Note: the PDK is modified. The flow below ran on ASAP7 with modified .lib files, in which the cells' delays, pin capacitances and power were randomly rescaled. The results are therefore not those of the original ASAP7. The other PDK files (.lef, .gds, wire RC) are unchanged.

--- config.mk ---
export PLATFORM = asap7
export DESIGN_NAME = reg_transfer_ctrl_flat
export DESIGN_NICKNAME = d
export VERILOG_FILES = /design/src/rtl/reg_transfer_ctrl_if.sv /design/src/rtl/reg_transfer_ctrl.sv /design/src/flat_wrapper.sv
export SDC_FILE = /design/constraint.sdc
export NUM_CORES = 1
export LEC_CHECK = 0
export ABC_AREA = 1
export BC_NLDM_LIB_FILES = /design/modified/asap7sc7p5t_AO_RVT_FF_nldm_211120.lib /design/modified/asap7sc7p5t_INVBUF_RVT_FF_nldm_220122.lib /design/modified/asap7sc7p5t_OA_RVT_FF_nldm_211120.lib /design/modified/asap7sc7p5t_SIMPLE_RVT_FF_nldm_211120.lib /design/modified/asap7sc7p5t_SEQ_RVT_FF_nldm_220123.lib
export BUFFER_PORTS_ARGS = -buffer_cell BUFx2_ASAP7_75t_R
export CAP_MARGIN = 0
export CORE_ASPECT_RATIO = 2
export CORE_UTILIZATION = 55
export CORNER = BC
export CTS_CLUSTER_DIAMETER = 5
export DETAILED_ROUTE_END_ITERATION = 10
export PLACE_DENSITY_LB_ADDON = 0.2
export SLEW_MARGIN = 40
export SYNTH_ARGS = -nofsm -noshare
export SYNTH_HDL_FRONTEND = slang
export SYNTH_SLANG_ARGS = --single-unit
--- constraint.sdc ---
# times in ps, capacitances in fF
create_clock -name CLK -period 390 [get_ports CLK]
set_clock_uncertainty 5 [all_clocks]
set_input_delay 78 -clock CLK [delete_from_list [all_inputs] [get_ports CLK]]
set_output_delay 78 -clock CLK [all_outputs]
set_load 5 [all_outputs]
--- src/rtl/reg_transfer_ctrl_if.sv ---
// Request/operand/result bundle between a transfer requester and reg_transfer_ctrl.
// The requester drives the operands and REG_OUT; the controller drives the register bus and status.
interface reg_transfer_ctrl_if #(
  parameter int unsigned SEL_W  = 2,
  parameter int unsigned DATA_W = 8
) ();
  localparam int unsigned NUM_REGS = 1 << SEL_W;

  logic                         REQ;
  logic [SEL_W-1:0]             SRC_SEL;
  logic [SEL_W-1:0]             DST_SEL;
  logic                         IMM_EN;
  logic [DATA_W-1:0]            IMM_DATA;
  logic [NUM_REGS*DATA_W-1:0]   REG_OUT;
  logic [DATA_W-1:0]            BUS_OUT;
  logic [NUM_REGS-1:0]          LOAD_OUT;
  logic                         BUSY;
  logic                         DONE;
  logic                         ERR;
  logic [7:0]                   XFER_CNT;

  modport master (
    output REQ, SRC_SEL, DST_SEL, IMM_EN, IMM_DATA, REG_OUT,
    input  BUS_OUT, LOAD_OUT, BUSY, DONE, ERR, XFER_CNT
  );

  modport slave (
    input  REQ, SRC_SEL, DST_SEL, IMM_EN, IMM_DATA, REG_OUT,
    output BUS_OUT, LOAD_OUT, BUSY, DONE, ERR, XFER_CNT
  );
endinterface

--- src/rtl/reg_transfer_ctrl.sv ---
// Register-bank transfer sequencer: moves one byte (register or immediate) into a
// destination register via a fixed READ/WRITE/DONE sequence, counting successful moves.
module reg_transfer_ctrl #(
  parameter int unsigned SEL_W  = 2,
  parameter int unsigned DATA_W = 8
) (
  input  logic                  CLK,
  input  logic                  CLEAR,
  reg_transfer_ctrl_if.slave    bus
);
  localparam int unsigned NUM_REGS = 1 << SEL_W;
  localparam int unsigned CNT_W    = 8;

  typedef enum logic [1:0] {S_IDLE, S_READ, S_WRITE, S_DONE} state_e;

  state_e                state_q,    state_d;
  logic [SEL_W-1:0]      src_q,      src_d;
  logic [SEL_W-1:0]      dst_q,      dst_d;
  logic                  imm_en_q,   imm_en_d;
  logic [DATA_W-1:0]     imm_data_q, imm_data_d;
  logic [DATA_W-1:0]     hold_q,     hold_d;
  logic                  rej_q,      rej_d;
  logic [DATA_W-1:0]     bus_q,      bus_d;
  logic [NUM_REGS-1:0]   load_q,     load_d;
  logic                  busy_q,     busy_d;
  logic                  done_q,     done_d;
  logic                  err_q,      err_d;
  logic [CNT_W-1:0]      cnt_q,      cnt_d;

  // Next-state and next-output logic; outputs are registered one cycle behind the state.
  always_comb begin
    state_d    = state_q;
    src_d      = src_q;
    dst_d      = dst_q;
    imm_en_d   = imm_en_q;
    imm_data_d = imm_data_q;
    hold_d     = hold_q;
    rej_d      = rej_q;
    bus_d      = bus_q;
    load_d     = '0;
    done_d     = 1'b0;
    err_d      = 1'b0;
    cnt_d      = cnt_q;

    unique case (state_q)
      S_IDLE: begin
        if (bus.REQ) begin
          src_d      = bus.SRC_SEL;
          dst_d      = bus.DST_SEL;
          imm_en_d   = bus.IMM_EN;
          imm_data_d = bus.IMM_DATA;
          rej_d      = 1'b0;
          state_d    = S_READ;
        end
      end
      S_READ: begin
        hold_d  = imm_en_q ? imm_data_q
                           : bus.REG_OUT[32'(src_q) * DATA_W +: DATA_W];
        rej_d   = !imm_en_q && (src_q == dst_q);
        state_d = S_WRITE;
      end
      S_WRITE: begin
        // A rejected transfer still occupies this slot so DONE timing is uniform.
        if (!rej_q) begin
          bus_d  = hold_q;
          load_d = NUM_REGS'(1) << dst_q;
        end
        state_d = S_DONE;
      end
      S_DONE: begin
        done_d = 1'b1;
        err_d  = rej_q;
        if (!rej_q && (cnt_q != {CNT_W{1'b1}})) begin
          cnt_d = cnt_q + CNT_W'(1);
        end
        state_d = S_IDLE;
      end
      default: state_d = S_IDLE;
    endcase

    busy_d = (state_d != S_IDLE);
  end

  always_ff @(posedge CLK) begin
    if (CLEAR) begin
      state_q    <= S_IDLE;
      src_q      <= '0;
      dst_q      <= '0;
      imm_en_q   <= 1'b0;
      imm_data_q <= '0;
      hold_q     <= '0;
      rej_q      <= 1'b0;
      bus_q      <= '0;
      load_q     <= '0;
      busy_q     <= 1'b0;
      done_q     <= 1'b0;
      err_q      <= 1'b0;
      cnt_q      <= '0;
    end else begin
      state_q    <= state_d;
      src_q      <= src_d;
      dst_q      <= dst_d;
      imm_en_q   <= imm_en_d;
      imm_data_q <= imm_data_d;
      hold_q     <= hold_d;
      rej_q      <= rej_d;
      bus_q      <= bus_d;
      load_q     <= load_d;
      busy_q     <= busy_d;
      done_q     <= done_d;
      err_q      <= err_d;
      cnt_q      <= cnt_d;
    end
  end

  assign bus.BUS_OUT  = bus_q;
  assign bus.LOAD_OUT = load_q;
  assign bus.BUSY     = busy_q;
  assign bus.DONE     = done_q;
  assign bus.ERR      = err_q;
  assign bus.XFER_CNT = cnt_q;
endmodule

--- src/flat_wrapper.sv ---
// flat-port wrapper written by rule: the top's interface ports become plain ports
module reg_transfer_ctrl_flat 
#(
  parameter int unsigned SEL_W  = 2,
  parameter int unsigned DATA_W = 8
)
  (CLK, CLEAR, bus_REQ, bus_SRC_SEL, bus_DST_SEL, bus_IMM_EN, bus_IMM_DATA, bus_REG_OUT, bus_BUS_OUT, bus_LOAD_OUT, bus_BUSY, bus_DONE, bus_ERR, bus_XFER_CNT);
  reg_transfer_ctrl_if #(.SEL_W(SEL_W), .DATA_W(DATA_W)) bus_i ();
  input  logic CLK;
  input  logic CLEAR;
  input wire logic [$bits(bus_i.REQ)-1:0] bus_REQ;
  input wire logic [$bits(bus_i.SRC_SEL)-1:0] bus_SRC_SEL;
  input wire logic [$bits(bus_i.DST_SEL)-1:0] bus_DST_SEL;
  input wire logic [$bits(bus_i.IMM_EN)-1:0] bus_IMM_EN;
  input wire logic [$bits(bus_i.IMM_DATA)-1:0] bus_IMM_DATA;
  input wire logic [$bits(bus_i.REG_OUT)-1:0] bus_REG_OUT;
  output wire logic [$bits(bus_i.BUS_OUT)-1:0] bus_BUS_OUT;
  output wire logic [$bits(bus_i.LOAD_OUT)-1:0] bus_LOAD_OUT;
  output wire logic [$bits(bus_i.BUSY)-1:0] bus_BUSY;
  output wire logic [$bits(bus_i.DONE)-1:0] bus_DONE;
  output wire logic [$bits(bus_i.ERR)-1:0] bus_ERR;
  output wire logic [$bits(bus_i.XFER_CNT)-1:0] bus_XFER_CNT;
  assign bus_i.REQ = bus_REQ;
  assign bus_i.SRC_SEL = bus_SRC_SEL;
  assign bus_i.DST_SEL = bus_DST_SEL;
  assign bus_i.IMM_EN = bus_IMM_EN;
  assign bus_i.IMM_DATA = bus_IMM_DATA;
  assign bus_i.REG_OUT = bus_REG_OUT;
  assign bus_BUS_OUT = bus_i.BUS_OUT;
  assign bus_LOAD_OUT = bus_i.LOAD_OUT;
  assign bus_BUSY = bus_i.BUSY;
  assign bus_DONE = bus_i.DONE;
  assign bus_ERR = bus_i.ERR;
  assign bus_XFER_CNT = bus_i.XFER_CNT;
  reg_transfer_ctrl #(.SEL_W(SEL_W), .DATA_W(DATA_W)) u_core (.CLK(CLK), .CLEAR(CLEAR), .bus(bus_i));
endmodule
--- asap7_excerpts/config.mk ---
# Excerpt of asap7/config.mk
# The design's config.mk overrides what is set with ?=.
export DONT_USE_CELLS          = *x1p*_ASAP7* *xp*_ASAP7*
export DONT_USE_CELLS          += SDF* ICG*
export PLACE_DENSITY ?= 0.60
export MIN_ROUTING_LAYER       ?= M2
export MIN_CLK_ROUTING_LAYER   ?= M4
export MAX_ROUTING_LAYER       ?= M7
--- asap7_excerpts/tech.lef ---
# Excerpt of asap7/lef/asap7_tech_1x_201209.lef
LAYER M2
  TYPE ROUTING ;
  DIRECTION HORIZONTAL ;
  WIDTH 0.018 ;
  PITCH 0.045 0.036 ;
END M2
LAYER M3
  TYPE ROUTING ;
  DIRECTION VERTICAL ;
  PITCH 0.036 ;
  WIDTH 0.018 ;
END M3
LAYER M4
  TYPE ROUTING ;
  DIRECTION HORIZONTAL ;
  PITCH 0.048 ;
  WIDTH 0.024 ;
END M4
LAYER M5
  TYPE ROUTING ;
  DIRECTION VERTICAL ;
  PITCH 0.048 ;
  WIDTH 0.024 ;
END M5
LAYER M6
  TYPE ROUTING ;
  DIRECTION HORIZONTAL ;
  PITCH 0.064 ;
  WIDTH 0.032 ;
END M6
LAYER M7
  TYPE ROUTING ;
  DIRECTION VERTICAL ;
  PITCH 0.064 ;
  WIDTH 0.032 ;
  TYPE ROUTING ;
  DIRECTION VERTICAL ;
END M7
# Excerpt of asap7/lef/asap7sc7p5t_28_R_1x_220121a.lef
SITE asap7sc7p5t
  CLASS CORE ;
  SIZE 0.054 BY 0.270 ;
END asap7sc7p5t
--- asap7_excerpts/setRC.tcl ---
# Excerpt of asap7/setRC.tcl
# Resistance in kohm and capacitance in fF, per um of wire. Final timing uses extracted values instead.
set_layer_rc -layer M2 -resistance 4.62311E-02 -capacitance 1.84542E-01
set_layer_rc -layer M3 -resistance 3.63251E-02 -capacitance 1.53955E-01
set_layer_rc -layer M4 -resistance 2.03083E-02 -capacitance 1.89434E-01
set_layer_rc -layer M5 -resistance 1.93005E-02 -capacitance 1.71593E-01
set_layer_rc -layer M6 -resistance 1.18619E-02 -capacitance 1.76146E-01
set_layer_rc -layer M7 -resistance 1.25311E-02 -capacitance 1.47030E-01
set_wire_rc -signal -resistance 3.23151E-02 -capacitance 1.73323E-01
set_wire_rc -clock -resistance 5.13971E-02 -capacitance 1.44549E-01
--- asap7_excerpts/modified/cells.lib ---
/* Modified .lib (not the original ASAP7 values) */
/* An excerpt, not the whole library; the values are the modified ones that the flow read. It holds,
   for a selection of cell families, the type with the most instances after synthesis (run 1). It
   also covers part of the worst setup path after layout (run 1). Delay tables are given for some
   arcs of that path, cut to the rows and columns near its slews and loads. Further tables are
   examples, with their first few index points only. Units and nominal conditions, the same in each
   file, are given once. Other cells, attributes and tables are omitted. */
/* /design/modified/asap7sc7p5t_AO_RVT_FF_nldm_211120.lib (modified) */
library (asap7sc7p5t_AO_RVT_FF_nldm_211120) {
  delay_model : table_lookup;
  capacitive_load_unit (1,ff);
  leakage_power_unit : "1pW";
  time_unit : "1ps";
  voltage_unit : "1V";
  nom_voltage : 0.77;
  lu_table_template (delay_template_7x7_x1) {
    variable_1 : input_net_transition;
    variable_2 : total_output_net_capacitance;
  }
  power_lut_template (power_template_7x7_x1) {
    variable_1 : input_transition_time;
    variable_2 : total_output_net_capacitance;
  }
  cell (AOI21x1_ASAP7_75t_R) {
    area : 0.11664;
    leakage_power () {
      value : 72.7133;
    }
    pin (Y) {
      direction : output;
      function : "(!A1 * !B) + (!A2 * !B)";
      max_capacitance : 23.04;
      timing () {
        related_pin : "A1";
        timing_sense : negative_unate;
        timing_type : combinational;
        cell_rise (delay_template_7x7_x1) {
          index_1 ("5, 10");
          index_2 ("0.36, 0.72, 1.44");
          values ( \
            "6.02782, 7.07441, 9.06854", \
            "6.97743, 8.14092, 10.1696" \
          );
        }
      }
      internal_power () {
        related_pin : "B";
        when : "(!A1 * !A2)";
        rise_power (power_template_7x7_x1) {
          index_1 ("5, 10");
          index_2 ("0.36, 0.72, 1.44");
          values ( \
            "0.165648, 0.168087, 0.170622", \
            "0.16286, 0.164213, 0.1666" \
          );
        }
      }
    }
    pin (A1) {
      direction : input;
      capacitance : 1.30178;
    }
    pin (A2) {
      direction : input;
      capacitance : 1.14426;
    }
    pin (B) {
      direction : input;
      capacitance : 1.3037;
    }
  }
}
/* /design/modified/asap7sc7p5t_INVBUF_RVT_FF_nldm_220122.lib (modified) */
library (asap7sc7p5t_INVBUF_RVT_FF_nldm_211120) {
  lu_table_template (delay_template_7x7_x1) {
    variable_1 : input_net_transition;
    variable_2 : total_output_net_capacitance;
  }
  cell (BUFx2_ASAP7_75t_R) {
    area : 0.0729;
    leakage_power () {
      value : 97.416;
    }
    pin (Y) {
      direction : output;
      function : "A";
      max_capacitance : 92.16;
      timing () {
        related_pin : "A";
        timing_sense : positive_unate;
        timing_type : combinational;
        cell_rise (delay_template_7x7_x1) {
          index_1 ("20, 40");
          index_2 ("2.88, 5.76, 11.52");
          values ( \
            "29.2943, 35.475, 47.1889", \
            "35.0078, 41.209, 53.0345" \
          );
        }
      }
    }
    pin (A) {
      direction : input;
      capacitance : 0.478945;
    }
  }
  cell (INVx1_ASAP7_75t_R) {
    area : 0.04374;
    leakage_power () {
      value : 32.29;
    }
    pin (Y) {
      direction : output;
      function : "!A";
      max_capacitance : 46.08;
      timing () {
        related_pin : "A";
        timing_sense : negative_unate;
        timing_type : combinational;
        cell_rise (delay_template_7x7_x1) {
          index_1 ("40, 80, 160");
          index_2 ("1.44, 2.88");
          values ( \
            "15.3862, 21.4407", \
            "20.7902, 28.861", \
            "28.3053, 39.0587" \
          );
        }
      }
    }
    pin (A) {
      direction : input;
      capacitance : 0.64953;
    }
  }
}
/* /design/modified/asap7sc7p5t_OA_RVT_FF_nldm_211120.lib (modified) */
library (asap7sc7p5t_OA_RVT_FF_nldm_211120) {
  lu_table_template (delay_template_7x7_x1) {
    variable_1 : input_net_transition;
    variable_2 : total_output_net_capacitance;
  }
  cell (OA211x2_ASAP7_75t_R) {
    area : 0.11664;
    leakage_power () {
      value : 67.0207;
    }
    pin (Y) {
      direction : output;
      function : "(A1 * B * C) + (A2 * B * C)";
      max_capacitance : 92.16;
      timing () {
        related_pin : "A1";
        timing_sense : positive_unate;
        timing_type : combinational;
        cell_rise (delay_template_7x7_x1) {
          index_1 ("5, 10");
          index_2 ("1.44, 2.88");
          values ( \
            "21.2949, 24.4679", \
            "22.8566, 25.9243" \
          );
        }
      }
    }
    pin (A1) {
      direction : input;
      capacitance : 0.514108;
    }
    pin (A2) {
      direction : input;
      capacitance : 0.541898;
    }
    pin (B) {
      direction : input;
      capacitance : 0.415166;
    }
    pin (C) {
      direction : input;
      capacitance : 0.424898;
    }
  }
}
/* /design/modified/asap7sc7p5t_SIMPLE_RVT_FF_nldm_211120.lib (modified) */
library (asap7sc7p5t_SIMPLE_RVT_FF_nldm_250407) {
  lu_table_template (delay_template_7x7) {
    variable_1 : input_net_transition;
    variable_2 : total_output_net_capacitance;
  }
  power_lut_template (power_template_7x7) {
    variable_1 : input_transition_time;
    variable_2 : total_output_net_capacitance;
  }
  cell (AND4x1_ASAP7_75t_R) {
    area : 0.10206;
    cell_leakage_power : 50.5047;
    leakage_power () {
      value : 50.5047;
    }
    pin (Y) {
      direction : output;
      function : "(A * B * C * D)";
      max_capacitance : 46.08;
      timing () {
        related_pin : "A";
        timing_sense : positive_unate;
        timing_type : combinational;
        cell_rise (delay_template_7x7) {
          index_1 ("5, 10, 20");
          index_2 ("0.72, 1.44");
          values ( \
            "27.0287, 31.1258", \
            "28.6725, 32.7678", \
            "32.352, 36.4287" \
          );
        }
      }
    }
    pin (A) {
      direction : input;
      capacitance : 0.558952;
    }
    pin (B) {
      direction : input;
      capacitance : 0.52178;
    }
    pin (C) {
      direction : input;
      capacitance : 0.520294;
    }
    pin (D) {
      direction : input;
      capacitance : 0.535548;
    }
  }
  cell (NAND2x1_ASAP7_75t_R) {
    area : 0.08748;
    cell_leakage_power : 46.7346;
    leakage_power () {
      value : 46.7346;
    }
    pin (Y) {
      direction : output;
      function : "(!A) + (!B)";
      max_capacitance : 46.08;
      timing () {
        related_pin : "A";
        timing_sense : negative_unate;
        timing_type : combinational;
        cell_rise (delay_template_7x7) {
          index_1 ("5, 10");
          index_2 ("0.72, 1.44, 2.88");
          values ( \
            "10.0039, 12.5868, 17.6076", \
            "12.1182, 14.7166, 19.7716" \
          );
        }
      }
      internal_power () {
        related_pin : "B";
        rise_power (power_template_7x7) {
          index_1 ("5, 10");
          index_2 ("0.72, 1.44");
          values ( \
            "0.157985, 0.172729", \
            "0.144092, 0.156883" \
          );
        }
      }
    }
    pin (A) {
      direction : input;
      capacitance : 1.0574;
    }
    pin (B) {
      direction : input;
      capacitance : 1.05894;
    }
  }
  cell (NOR2x1_ASAP7_75t_R) {
    area : 0.08748;
    cell_leakage_power : 43.1205;
    leakage_power () {
      value : 43.1205;
    }
    pin (Y) {
      direction : output;
      function : "(!A * !B)";
      max_capacitance : 46.08;
      timing () {
        related_pin : "A";
        timing_sense : negative_unate;
        timing_type : combinational;
        cell_rise (delay_template_7x7) {
          index_1 ("5, 10");
          index_2 ("0.72, 1.44, 2.88");
          values ( \
            "8.23732, 10.5307, 15.0163", \
            "9.71692, 12.0835, 16.5916" \
          );
        }
      }
    }
    pin (A) {
      direction : input;
      capacitance : 0.904235;
    }
    pin (B) {
      direction : input;
      capacitance : 0.916478;
    }
  }
  cell (XNOR2x2_ASAP7_75t_R) {
    area : 0.16038;
    cell_leakage_power : 83.3571;
    leakage_power () {
      value : 83.3571;
    }
    pin (Y) {
      direction : output;
      function : "(A * B) + (!A * !B)";
      max_capacitance : 92.16;
      timing () {
        related_pin : "A";
        timing_sense : non_unate;
        timing_type : combinational;
        cell_rise (delay_template_7x7) {
          index_1 ("5, 10, 20");
          index_2 ("1.44, 2.88, 5.76");
          values ( \
            "22.6015, 25.0729, 29.5101", \
            "23.8609, 26.3382, 30.7709", \
            "26.0651, 28.5393, 32.9834" \
          );
        }
      }
    }
    pin (A) {
      direction : input;
      capacitance : 0.844147;
    }
    pin (B) {
      direction : input;
      capacitance : 0.791185;
    }
  }
}
/* /design/modified/asap7sc7p5t_SEQ_RVT_FF_nldm_220123.lib (modified) */
library (asap7sc7p5t_SEQ_RVT_FF_nldm_220123) {
  lu_table_template (delay_template_7x7) {
    variable_1 : input_net_transition;
    variable_2 : total_output_net_capacitance;
  }
  power_lut_template (passive_power_template_7x1) {
    variable_1 : input_transition_time;
  }
  cell (DFFHQNx1_ASAP7_75t_R) {
    area : 0.2916;
    leakage_power () {
      value : 103.982;
    }
    pin (QN) {
      direction : output;
      function : "IQN";
      max_capacitance : 46.08;
      timing () {
        related_pin : "CLK";
        timing_sense : non_unate;
        timing_type : rising_edge;
        cell_fall (delay_template_7x7) {
          index_1 ("20, 40");
          index_2 ("2.88, 5.76");
          values ( \
            "54.0498, 64.5068", \
            "58.6753, 69.1321" \
          );
        }
      }
    }
    pin (CLK) {
      direction : input;
      capacitance : 0.485469;
      internal_power () {
        when : "(!D * !QN)";
        fall_power (passive_power_template_7x1) {
          index_1 ("5, 10");
          values ( \
            "0.656944, 0.651641" \
          );
        }
      }
    }
    pin (D) {
      direction : input;
      capacitance : 0.577855;
    }
    ff (IQN,IQNN) {
      clocked_on : "CLK";
      next_state : "!D";
    }
  }
}
Results with the modified .lib:
Use of the excerpt's cells after synthesis (run 1)
- cells by type (library cell ; count ; area of all instances (µm²)):
    DFFHQNx1 ; 47 ; 13.705
    AOI21x1 ; 38 ; 4.432
    INVx1 ; 36 ; 1.575
    NAND2x1 ; 31 ; 2.712
    OA211x2 ; 14 ; 1.633
    NOR2x1 ; 13 ; 1.137
    BUFx2 ; 8 ; 0.583
    AND4x1 ; 4 ; 0.408
    XNOR2x2 ; 2 ; 0.321
    types not in the excerpt (14) ; 74 ; 8.092
    all cells ; 267 ; 34.598

Cell delays on the worst setup path of the routed design (run 1)
Extracted parasitics: loads include the wires, and delays are computed at the effective capacitance, not at the whole load.
- path type: flip-flop to output port
- launch clock arrival: 65.5 ps
- arc by arc (library cell ; arc ; transitions ; input wire delay (ps) ; input slew (ps) ; fanout ; load (fF) ; cell delay (ps) ; output arrival (ps)):
    DFFHQNx1 ; CLK->QN ; rise->fall ; 0.0 ; 29.0 ; 4 ; 4.73 ; 62.5 ; 128.0
    INVx1 ; A->Y ; fall->rise ; 0.4 ; 41.9 ; 2 ; 1.78 ; 17.0 ; 145.4
    BUFx2 ; A->Y ; rise->rise ; 0.1 ; 21.2 ; 1 ; 5.10 ; 34.2 ; 179.8
- data arrival time: 180.2 ps
- required time: 307.0 ps
- slack: 126.8 ps

Results with the modified .lib:
==> impl_results.md, run 1 <==
* Antenna diodes at 0
* Final core occ at 67.9%
* Cell area after layout at 41.8 um2
* Critical path buffer and inverter count at 2
* Final WS setup at 127 ps
* DR pass1 iterations at 2
* M2 Routed Length at 182 um
* Placed cell count at 406
* M3 WL at 337 um
* Top-Level Pins at 71
* Worst-Skew Late Latency at 65 ps
* Total gr overflow at 0
* Outcome: finished clean
* GRT Total Usage at 7.98%
* Register bit total from synthesis at 47
* Port Buf Inserts at 70
* Slew Limit Fails at 0
* Setup bufs post-CTS at 0
* HP Class: input port to register
* Max-Cap Viols at 0
* Critical Path RT at 307 ps
* Worst Setup SP: u_core.bus.XFER_CNT[0]$_SDFFE_PP0P_
* Setup TNS at 0 ps
* Largest net degree at the start of global routing at 27
* FILL cells at 358
* Post-DRT Antenna Nets at 0
* Min-delay src: bus_DST_SEL[1]
* DIE WIDTH at 7.61 um
* Startpoint types: register
* CTS root buf: BUFx4
* # resized after CTS at 0
* Final min period at 263 ps
* Fin. Hold Viols at 0
* Crit-path max FO at 4
* CTS max path bufs at 2
* Clock power share at 22.8%
* Total Power at 350 uW
* Worst-margin pin slew at 157 ps
* Crit path depth at 2
* CTS buffer count at 5
* Fin Hold WS at 30.2 ps
* CTS sink cnt at 47
* Vias at 2423
* M4 Wirelength at 53 um
* Gpl congestion at 0.517
* Peak supply drop at 0.00450 V
* Finished Layout Cells at 414
* Core Area at 61.6 um2
* Syn nets at 315
* Hold path cells at 2
* Place WS at 100 ps
* Combinational power share at 22.6%
* Residual DRC at 0
* Yosys cell types at 23
* Final setup violation count at 0
* H-tree levels at 2
* HPWL after DPL at 518 um
* Fraction of layout cells with a size suffix above 1 at 34.6%
* Initial Util at 56.2%
* Crit path DAT at 180 ps
* TritonCTS clock tree: done
* Leak at 18.1 nW
* Dpl cell area at 41.1 um2
* Die area at 101 um2
* Die Ht at 13.2 um
* DR iter-0 viols at 63
* Reg power frac at 54.6%
* CTS clk-pin slew, worst paths at 29 ps
* Fmax at 3.80 GHz
* PD cells at 8380 nW/um2
* Syn Area/Cell at 0.130 um2
* RSZ-0062 raised after global routing: false
* Max-slew headroom at 51.0%
* Worst reg2reg path depth at 4
* Nets at 379
* CTS Hold Buffers Added at 0
* Cell area after synthesis at 34.6 um2
* Crit end category: output port
* Internal power component at 231 uW
* Synth-to-Final Area Change at 20.9%
* WS Path Type: register to output port
* Delay-heaviest family, CP: flip-flops
* Routed vias/inst at 5.85
* Psw at 120 uW
* Post-synthesis sequential area ratio at 39.6%
* First-pass GRT wire length at 1.05 mm
* Switch share at 34.2%
* Vias in the first global route at 2482
* Final WL at 616 um
* Synth warn at 1
* # rows at 41
* Slowest cell on crit path: DFFHQNx1
* Cells after synthesis at 267
* Drt wl/cell at 1.49 um
* Worst flop-to-flop path startpoint: u_core.state_q[1]$_SDFF_PP0_
* Peak per-stage delay on the critical path at 63 ps
* Crit-path cells: INVx1 > BUFx2
* Final worst-path cycle share at 67.5%
## placed cells by master (no fill, tap or decap)
cell and count:
AOI211x1 1, AND4x1 4, BUFx4 5, AND3x1 3
INVx2 3, DFFHQNx1 47, NOR2x2 4, INVx1 36
AOI21x1 38, INVx3 1, NAND2x2 1, BUFx2 70
AO221x1 8, INVx5 1, NAND3x1 2, NAND2x1 31
XOR2x2 2, OAI21x1 9, OA21x2 9, AND2x2 2
AO21x1 23, XNOR2x2 2, NOR2x1 13, BUFx3 1
NOR3x1 2, OA211x2 14
## power by group through the flow
stage | Clock, mW | Combinational, mW | Sequential (mW)
after floorplan | 0 | 0.0667 | 0.193
after global placement | 0 | 0.0782 | 0.198
after detailed placement | 0 | 0.0793 | 0.198
after CTS | 0.0808 | 0.0795 | 0.191
after global routing | 0.0859 | 0.0837 | 0.192
final | 0.0799 | 0.0791 | 0.191
## Yosys cell counts
| cell type | number | area (um2) |
|---|---|---|
| AND2x2 | 2 | 0.175 |
| AND3x1 | 3 | 0.262 |
| AND4x1 | 4 | 0.408 |
| AO21x1 | 23 | 2.01 |
| AO221x1 | 8 | 1.17 |
| AOI211x1 | 1 | 0.175 |
| AOI21x1 | 38 | 4.43 |
| BUFx2 | 8 | 0.583 |
| BUFx3 | 6 | 0.525 |
| DFFHQNx1 | 47 | 13.7 |
| INVx1 | 36 | 1.57 |
| INVx2 | 2 | 0.117 |
| NAND2x1 | 31 | 2.71 |
| NAND2x2 | 1 | 0.146 |
| NAND3x1 | 2 | 0.321 |
| NOR2x1 | 13 | 1.14 |
| NOR2x2 | 4 | 0.583 |
| NOR3x1 | 2 | 0.321 |
| OA211x2 | 14 | 1.63 |
| OA21x2 | 9 | 0.919 |
| OAI21x1 | 9 | 1.05 |
| XNOR2x2 | 2 | 0.321 |
| XOR2x2 | 2 | 0.321 |
## kinds of logic (layout without fill, tap and decap cells)
logic type / count (synthesis) / in the layout / synth area share (%)
xor+xnor: 4 / 4 / 1.85
simple gates: 62 / 62 / 17.5
compound gates: 102 / 102 / 32.9
buf+inv: 52 / 117 / 8.09
flops: 47 / 47 / 39.6
## sequential cells by signal, summed over array words and instances, names as in the netlist, 2 cells and up
| name | count |
|---|---|
| u_core.bus.BUS_OUT | 8 |
| u_core.bus.LOAD_OUT | 4 |
| u_core.src_q | 2 |
| u_core.imm_data_q | 8 |
| u_core.hold_q | 8 |
| u_core.dst_q | 2 |
| u_core.state_q | 2 |
| u_core.bus.XFER_CNT | 8 |
## cell type report
cell class                 instances  area (um2)  area share, %
clock buffer                       5       0.510           1.22
clock inverter                     3       0.233          0.558
inverter                          38        1.69           4.04
multi-input combinational        168        18.1           43.3
sequential                        47        13.7           32.8
tap                               82        2.39           5.72
timing repair buffer              71        5.19           12.4
## path summary, 6_finish.rpt
kind	endpoint	slack [ps]
worst max-delay path	bus_XFER_CNT[0]	127
worst min-delay path	u_core.dst_q[1]$_SDFFE_PP0P_	30
worst max register to register	u_core.imm_en_q$_SDFFE_PP0P_	140
worst min register to register	u_core.bus.BUS_OUT[0]$_SDFFE_PP0P_	38
## per-layer routing
metal / global-route usage (%) / share of wire (%) / up-vias
M2: 13.4 / 30 / 1246
M6: 0 / 0 / 0
M7: 0 / 0 / -
M3: 17.6 / 55 / 107
M5: 4.38 / 7.1 / 0
M1: - / - / 1024
M4: 3.49 / 8.6 / 46
## worst reg2reg max path: cells and delay by family, from the launching register on
family | cells | stage delay [ps]
AO/OA/AOI/OAI | 1 | 45
buffers and inverters | 1 | 21
flip-flops | 1 | 51
AND/OR/NAND/NOR | 2 | 117
(Power assumes the default switching activity.)
==> run 2, diff against run 1 <==
--- a/config.mk
+++ b/config.mk
@@ -5,12 +5,12 @@
 export SDC_FILE = /design/constraint.sdc
 export NUM_CORES = 1
 export LEC_CHECK = 0
-export ABC_AREA = 1
+export ABC_AREA = 0
 export BC_NLDM_LIB_FILES = /design/modified/asap7sc7p5t_AO_RVT_FF_nldm_211120.lib /design/modified/asap7sc7p5t_INVBUF_RVT_FF_nldm_220122.lib /design/modified/asap7sc7p5t_OA_RVT_FF_nldm_211120.lib /design/modified/asap7sc7p5t_SIMPLE_RVT_FF_nldm_211120.lib /design/modified/asap7sc7p5t_SEQ_RVT_FF_nldm_220123.lib
 export BUFFER_PORTS_ARGS = -buffer_cell BUFx2_ASAP7_75t_R
 export CAP_MARGIN = 0
 export CORE_ASPECT_RATIO = 2
-export CORE_UTILIZATION = 55
+export CORE_UTILIZATION = 48
 export CORNER = BC
 export CTS_CLUSTER_DIAMETER = 5
 export DETAILED_ROUTE_END_ITERATION = 10
==> constraint.sdc (replaced) <==
# times in ps, capacitances in fF
create_clock -name CLK -period 240 [get_ports CLK]
set_clock_uncertainty 5 [all_clocks]
set_input_delay 48 -clock CLK [delete_from_list [all_inputs] [get_ports CLK]]
set_output_delay 48 -clock CLK [all_outputs]
set_load 5 [all_outputs]
Results with the modified .lib:
==> impl_results.md, run 2 <==
* DIE WIDTH at 7.90 um (+3.9%)
* Gpl congestion at 0.494 (-4.4%)
* Worst-Skew Late Latency at 64 ps (about the same)
* Commonest non-fill, non-tap cells in the layout: 79 x BUFx2, 47 x DFFHQNx1, 42 x INVx1
* Startpoint types: register
* Cell area after synthesis at 33.5 um2 (-3.3%)
* Crit path DAT at 179 ps (about the same)
* Dpl cell area at 40.0 um2 (-2.7%)
* GRT Total Usage at 7.34% (-0.64 points)
* Commonest cells in the netlist: 47 x DFFHQNx1, 42 x INVx1, 34 x OA211x2
* Syn nets at 312 (-0.95%)
* Crit-path max FO at 3 (-1)
* DR iter-0 viols at 72 (+14%)
* Core Area at 67.7 um2 (+10%)
* Peak supply drop at 0.00902 V (+100%)
* Leak at 21.8 nW (+21%)
* Critical path buffer and inverter count at 3 (+1)
* Critical Path RT at 187 ps (-120 ps)
* First-pass GRT wire length at 1.02 mm (-2.7%)
* Synth warn at 1 (unchanged)
* Fraction of layout cells with a size suffix above 1 at 49.6% (+15 points)
* CTS max path bufs at 2 (unchanged)
* Synth-to-Final Area Change at 25.5%
* TritonCTS clock tree: done
* Yosys cell types at 25 (+8.7%)
* Largest area contributor in the netlist: DFFHQNx1
* Max-Cap Viols at 0 (unchanged)
* Vias in the first global route at 2454 (-1.1%)
* # rows at 43 (+4.9%)
* Largest net degree at the start of global routing at 42 (+56%)
* Vias at 2430 (+0.29%)
* Final setup violation count at 0 (unchanged)
* Top post-synthesis cells by area: DFFHQNx1 41%, OA211x2 12%, AO21x1 7.8%, NAND2x1 6.0%, AND2x2 5.5%
* Final worst-path cycle share at 96.6%
* Multi-input logic area at 15.9 um2 (-12%)
* CTS buffer count at 5 (unchanged)
* CTS sink cnt at 47 (unchanged)
* Top-Level Pins at 71 (unchanged)
* Final min period at 232 ps
* Commonest non-fill, non-tap cell in the layout: BUFx2
* Die Ht at 13.8 um (+4.5%)
* Antenna diodes at 0 (unchanged)
* Outcome: finished clean
* CTS root buf: BUFx4
* HP Class: input port to register
* Crit-path cells: BUFx3 > INVx1 > BUFx2
* Port Buf Inserts at 70 (unchanged)
* R2r setup slk at 12 ps (-128 ps)
* Async SR Flop Fraction at 0% (unchanged)
* Fin. Hold Viols at 0 (unchanged)
* Syn Area/Cell at 0.127 um2 (-2.2%)
* Delay-heaviest family, CP: buffers and inverters
* Final WL at 609 um (-1.1%)
* Slowest cell on crit path: DFFHQNx1
* Most common cell in the netlist: DFFHQNx1
* Share of the synthesized area in the top cell type at 41.0% (+1.3 points)
* Post-DRT Antenna Nets at 0 (unchanged)
* Worst-margin pin slew at 90.0 ps (-66.6 ps)
* Max-slew headroom at 71.9% (+21 points)
* H-tree levels at 2 (unchanged)
* Routed vias/inst at 5.66 (-3.2%)
* Post-synthesis sequential area ratio at 41.0% (+1.3 points)
* FILL cells at 402 (+12%)
* Peak per-stage delay on the critical path at 48 ps (-14 ps)
* Cells after synthesis at 264 (-1.1%)
* Register bit total from synthesis at 47 (unchanged)
* Initial Util at 49.4% (-6.8 points)
* Slew Limit Fails at 0 (unchanged)
* Nets at 390 (+2.9%)
* Total gr overflow at 0 (unchanged)
* Fmax at 4.31 GHz
* Crit end category: output port
* Placed cell count at 407 (+0.25%)
* Register area at 13.7 um2 (unchanged)
* Drt wl/cell at 1.42 um (-4.6%)
* Residual DRC at 0 (unchanged)
* Cell area after layout at 42.0 um2 (+0.45%)
* CTS clk-pin slew, worst paths at 26 ps (-3 ps)
* WS Path Type: register to output port
* Finished Layout Cells at 429 (+3.6%)
* PD cells at 13500 nW/um2 (+61%)
* HPWL after DPL at 489 um (-5.6%)
* Die area at 109 um2 (+8.5%)
* DR pass1 iterations at 3 (+1)
* Synth Flop Type: DFFHQNx1
[run 2: cell types whose count changed after synthesis, moves of 7 or more]
cell     change
OA211x2     +20
AO21x1       +7
AOI21x1     -35
AO221x1      -8
AND2x2      +19
NAND2x1      -8
OA21x2       -9
AO222x2      +8
OR3x1        +9
NOR2x1      -11
[run 2: cells by family after synthesis]
family          after synthesis  synth area share [%]
buf+inv                      64                  11.8
xor+xnor                      2                 0.959
simple gates                 70                  19.0
compound gates               81                  27.3
flops                        47                  41.0
[run 2: power by group]
| part | internal (mW) | switching (mW) | leakage, nW |
|---|---|---|---|
| combinational | 0.0618 | 0.0721 | 15.9 |
| clock | 0.0467 | 0.0840 | 0.629 |
| sequential | 0.290 | 0.0125 | 5.28 |
[run 2: metal layers]
metal  track usage, %  up-vias  wire [um]
M7                  0        -          0
M6                  0        0          0
M5               3.28        0         29
M4               3.63       32         54
M3               16.2      104        331
M2               12.4     1235        194
M1                  -     1059          -
[run 2: worst reg2reg max path, stage delays in order (launching register included)]
cell and delay (ps):
DFFHQNx1 50, BUFx3 26, OR3x1 30, OR3x2 53, OR4x1 44, AND3x2 21
[run 2: cell type report]
class	count	area share, %
tap	86	5.97
inverter	42	4.37
timing repair buffer	93	17.4
sequential	47	32.6
multi-input combinational	153	37.8
clock inverter	1	0.139
clock buffer	7	1.70
[run 2: final timing paths]
check,cells after the start,end,startpoint
worst max-delay path,3,bus_XFER_CNT[2],u_core.bus.XFER_CNT[2]$_SDFFE_PP0P_
worst min-delay path,2,u_core.imm_en_q$_SDFFE_PP0P_,bus_IMM_EN
worst max register to register,5,u_core.bus.XFER_CNT[6]$_SDFFE_PP0P_,u_core.bus.XFER_CNT[0]$_SDFFE_PP0P_
worst min register to register,1,u_core.bus.XFER_CNT[7]$_SDFFE_PP0P_,u_core.bus.XFER_CNT[7]$_SDFFE_PP0P_
[run 2: what timing repair did]
action / 4_1_cts / 5_1_grt
setup buffers: 1 / 3
gates resized for setup: 1 / 4
setup endpoints to repair: 1 / 6
hold endpoints to repair: 2 / 9
hold buffers: 1 / 9
[run 2: through the flow]
step                      util (%)  power, mW  setup TNS (ps)  worst slack, ps  hold slack [ps]
after floorplan                  -      0.418               0             17.5             48.9
after CTS                     60.4      0.568               0             2.69            0.138
after global placement        59.0      0.443               0             10.1             47.6
after global routing          62.0      0.588          -0.155           -0.155           0.0918
after detailed placement      59.0      0.443               0             7.84             48.4
final                         62.0      0.567               0             8.21             3.17
==> run 3, diff against run 2 <==
--- a/config.mk
+++ b/config.mk
@@ -10,7 +10,7 @@
 export BUFFER_PORTS_ARGS = -buffer_cell BUFx2_ASAP7_75t_R
 export CAP_MARGIN = 0
 export CORE_ASPECT_RATIO = 2
-export CORE_UTILIZATION = 48
+export CORE_UTILIZATION = 30
 export CORNER = BC
 export CTS_CLUSTER_DIAMETER = 5
 export DETAILED_ROUTE_END_ITERATION = 10
==> constraint.sdc (replaced) <==
# times in ps, capacitances in fF
create_clock -name CLK -period 290 [get_ports CLK]
set_clock_uncertainty 5 [all_clocks]
set_input_delay 58 -clock CLK [delete_from_list [all_inputs] [get_ports CLK]]
set_output_delay 58 -clock CLK [all_outputs]
set_load 5 [all_outputs]
Results with the modified .lib:
==> impl_results.md, run 3 (synthesis results as in run 2) <==
* Final worst-path cycle share at 83.8%
* R2r setup slk at 54 ps (+42 ps)
* CTS clk-pin slew, worst paths at 26 ps (about the same)
* CTS max path bufs at 2 (unchanged)
* Commonest non-fill, non-tap cell in the layout: BUFx2
* Startpoint types: register
* Largest net degree at the start of global routing at 30 (-29%)
* Routed vias/inst at 5.50 (-2.9%)
* Slew Limit Fails at 0 (unchanged)
* Final setup violation count at 0 (unchanged)
* Post-DRT Antenna Nets at 0 (unchanged)
* HPWL after DPL at 532 um (+8.7%)
* Synth-to-Final Area Change at 21.9%
* Setup bufs post-CTS at 0 (-1)
* Worst-margin pin slew at 139 ps (+49.0 ps)
* RSZ-0062 raised after global routing: false
* Worst-Skew Late Latency at 64 ps (about the same)
* Fin. Hold Viols at 0 (unchanged)
* Commonest non-fill, non-tap cells in the layout: 70 x BUFx2, 47 x DFFHQNx1, 42 x INVx1
* # rows at 55 (+28%)
* Initial Util at 30.5% (-19 points)
* Critical Path RT at 227 ps (+40 ps)
* Final core occ at 37.1% (-25 points)
* TritonCTS clock tree: done
* Placed cell count at 428 (+5.2%)
* Crit end category: output port
* Top-Level Pins at 71 (unchanged)
* Max-Cap Viols at 0 (unchanged)
* Drt wl/cell at 1.52 um (+6.8%)
* Nets at 373 (-4.4%)
* Total Power at 457 uW (-19%)
* Leak at 19.1 nW (-12%)
* FILL cells at 576 (+43%)
* Crit path DAT at 180 ps (about the same)
* Total gr overflow at 0 (unchanged)
* Vias at 2387 (-1.8%)
* DIE WIDTH at 9.47 um (+20%)
* Die Ht at 16.9 um (+23%)
* Port Buf Inserts at 70 (unchanged)
* Final min period at 243 ps
* Setup TNS at 0 ps (unchanged)
* Finished Layout Cells at 434 (+1.2%)
* Max-slew headroom at 56.6% (-15 points)
* CTS root buf: BUFx4
* WS Path Type: register to output port
* First-pass GRT wire length at 1.07 mm (+4.5%)
* Final WL at 658 um (+8.0%)
* DR pass1 iterations at 4 (+1)
* Antenna diodes at 0 (unchanged)
* Outcome: finished clean
* GRT Total Usage at 5.16% (-2.2 points)
* HP Class: input port to register
* Crit-path max FO at 5 (+2)
* CTS Hold Buffers Added at 0 (-1)
* Residual DRC at 0 (unchanged)
* # resized after CTS at 0 (-1)
* DR iter-0 viols at 53 (-26%)
* PD cells at 11200 nW/um2 (-17%)
* Fmax at 4.12 GHz
* H-tree levels at 2 (unchanged)
* Peak supply drop at 0.00225 V (-75%)
* Core Area at 110 um2 (+62%)
* CTS sink cnt at 47 (unchanged)
* Die area at 160 um2 (+47%)
* Vias in the first global route at 2304 (-6.1%)
* Fraction of layout cells with a size suffix above 1 at 46.0% (-3.6 points)
* CTS buffer count at 5 (unchanged)
* Gpl congestion at 0.555 (+12%)
[run 3: cell types whose count changed in the layout (fill, tap and decap cells not counted)]
cell and change:
OR3x1 +1, INVx2 -1, BUFx2 -9, NAND2x2 -1, OR3x2 -1, BUFx3 -2
NAND2x1 +1, BUFx6f -5, BUFx4 -1, BUFx4f -1
[run 3: final cells by class]
cell class	instances	area (um2)	area share, %
multi-input combinational	153	15.8	38.7
clock buffer	6	0.612	1.50
tap	110	3.21	7.86
sequential	47	13.7	33.6
timing repair buffer	76	5.63	13.8
inverter	42	1.84	4.50
[run 3: worst max-delay path: stages, from the launching register on]
cell and delay, ps:
DFFHQNx1 63, INVx1 18, BUFx2 35
[run 3: metrics by stage]
step | hold slack, ps | instance area (um2) | setup slack, ps
after global placement | 45.8 | 40.2 | 54.1
after detailed placement | 47.2 | 40.2 | 49.9
after floorplan | 48.9 | 33.5 | 67.5
final | 6.97 | 40.8 | 47.1
after global routing | 5.68 | 40.8 | 38.0
after CTS | 7.06 | 40.8 | 44.7
[run 3: report_power, final]
group,switching (mW),internal (mW)
sequential,0.0118,0.240
combinational,0.0574,0.0483
clock,0.0670,0.0327
[run 3: final timing paths]
kind                                             from                                  end  depth (start not counted)
setup / recovery  u_core.bus.XFER_CNT[0]$_SDFFE_PP0P_                      bus_XFER_CNT[0]                          2
hold reg to reg   u_core.bus.XFER_CNT[0]$_SDFFE_PP0P_  u_core.bus.XFER_CNT[0]$_SDFFE_PP0P_                          1
setup reg to reg  u_core.bus.XFER_CNT[0]$_SDFFE_PP0P_  u_core.bus.XFER_CNT[6]$_SDFFE_PP0P_                          4
hold / removal                                  CLEAR  u_core.bus.XFER_CNT[7]$_SDFFE_PP0P_                          2
[run 3: layer usage]
metal,share of wire [%],GRT usage [%],wire (um),up-vias
M7,0,0,0,-
M6,0,0,0,0
M5,3.3,1.71,22,0
M4,13,3.54,83,21
M3,44,9.38,291,126
M2,40,10.9,260,1217
M1,-,-,-,1023
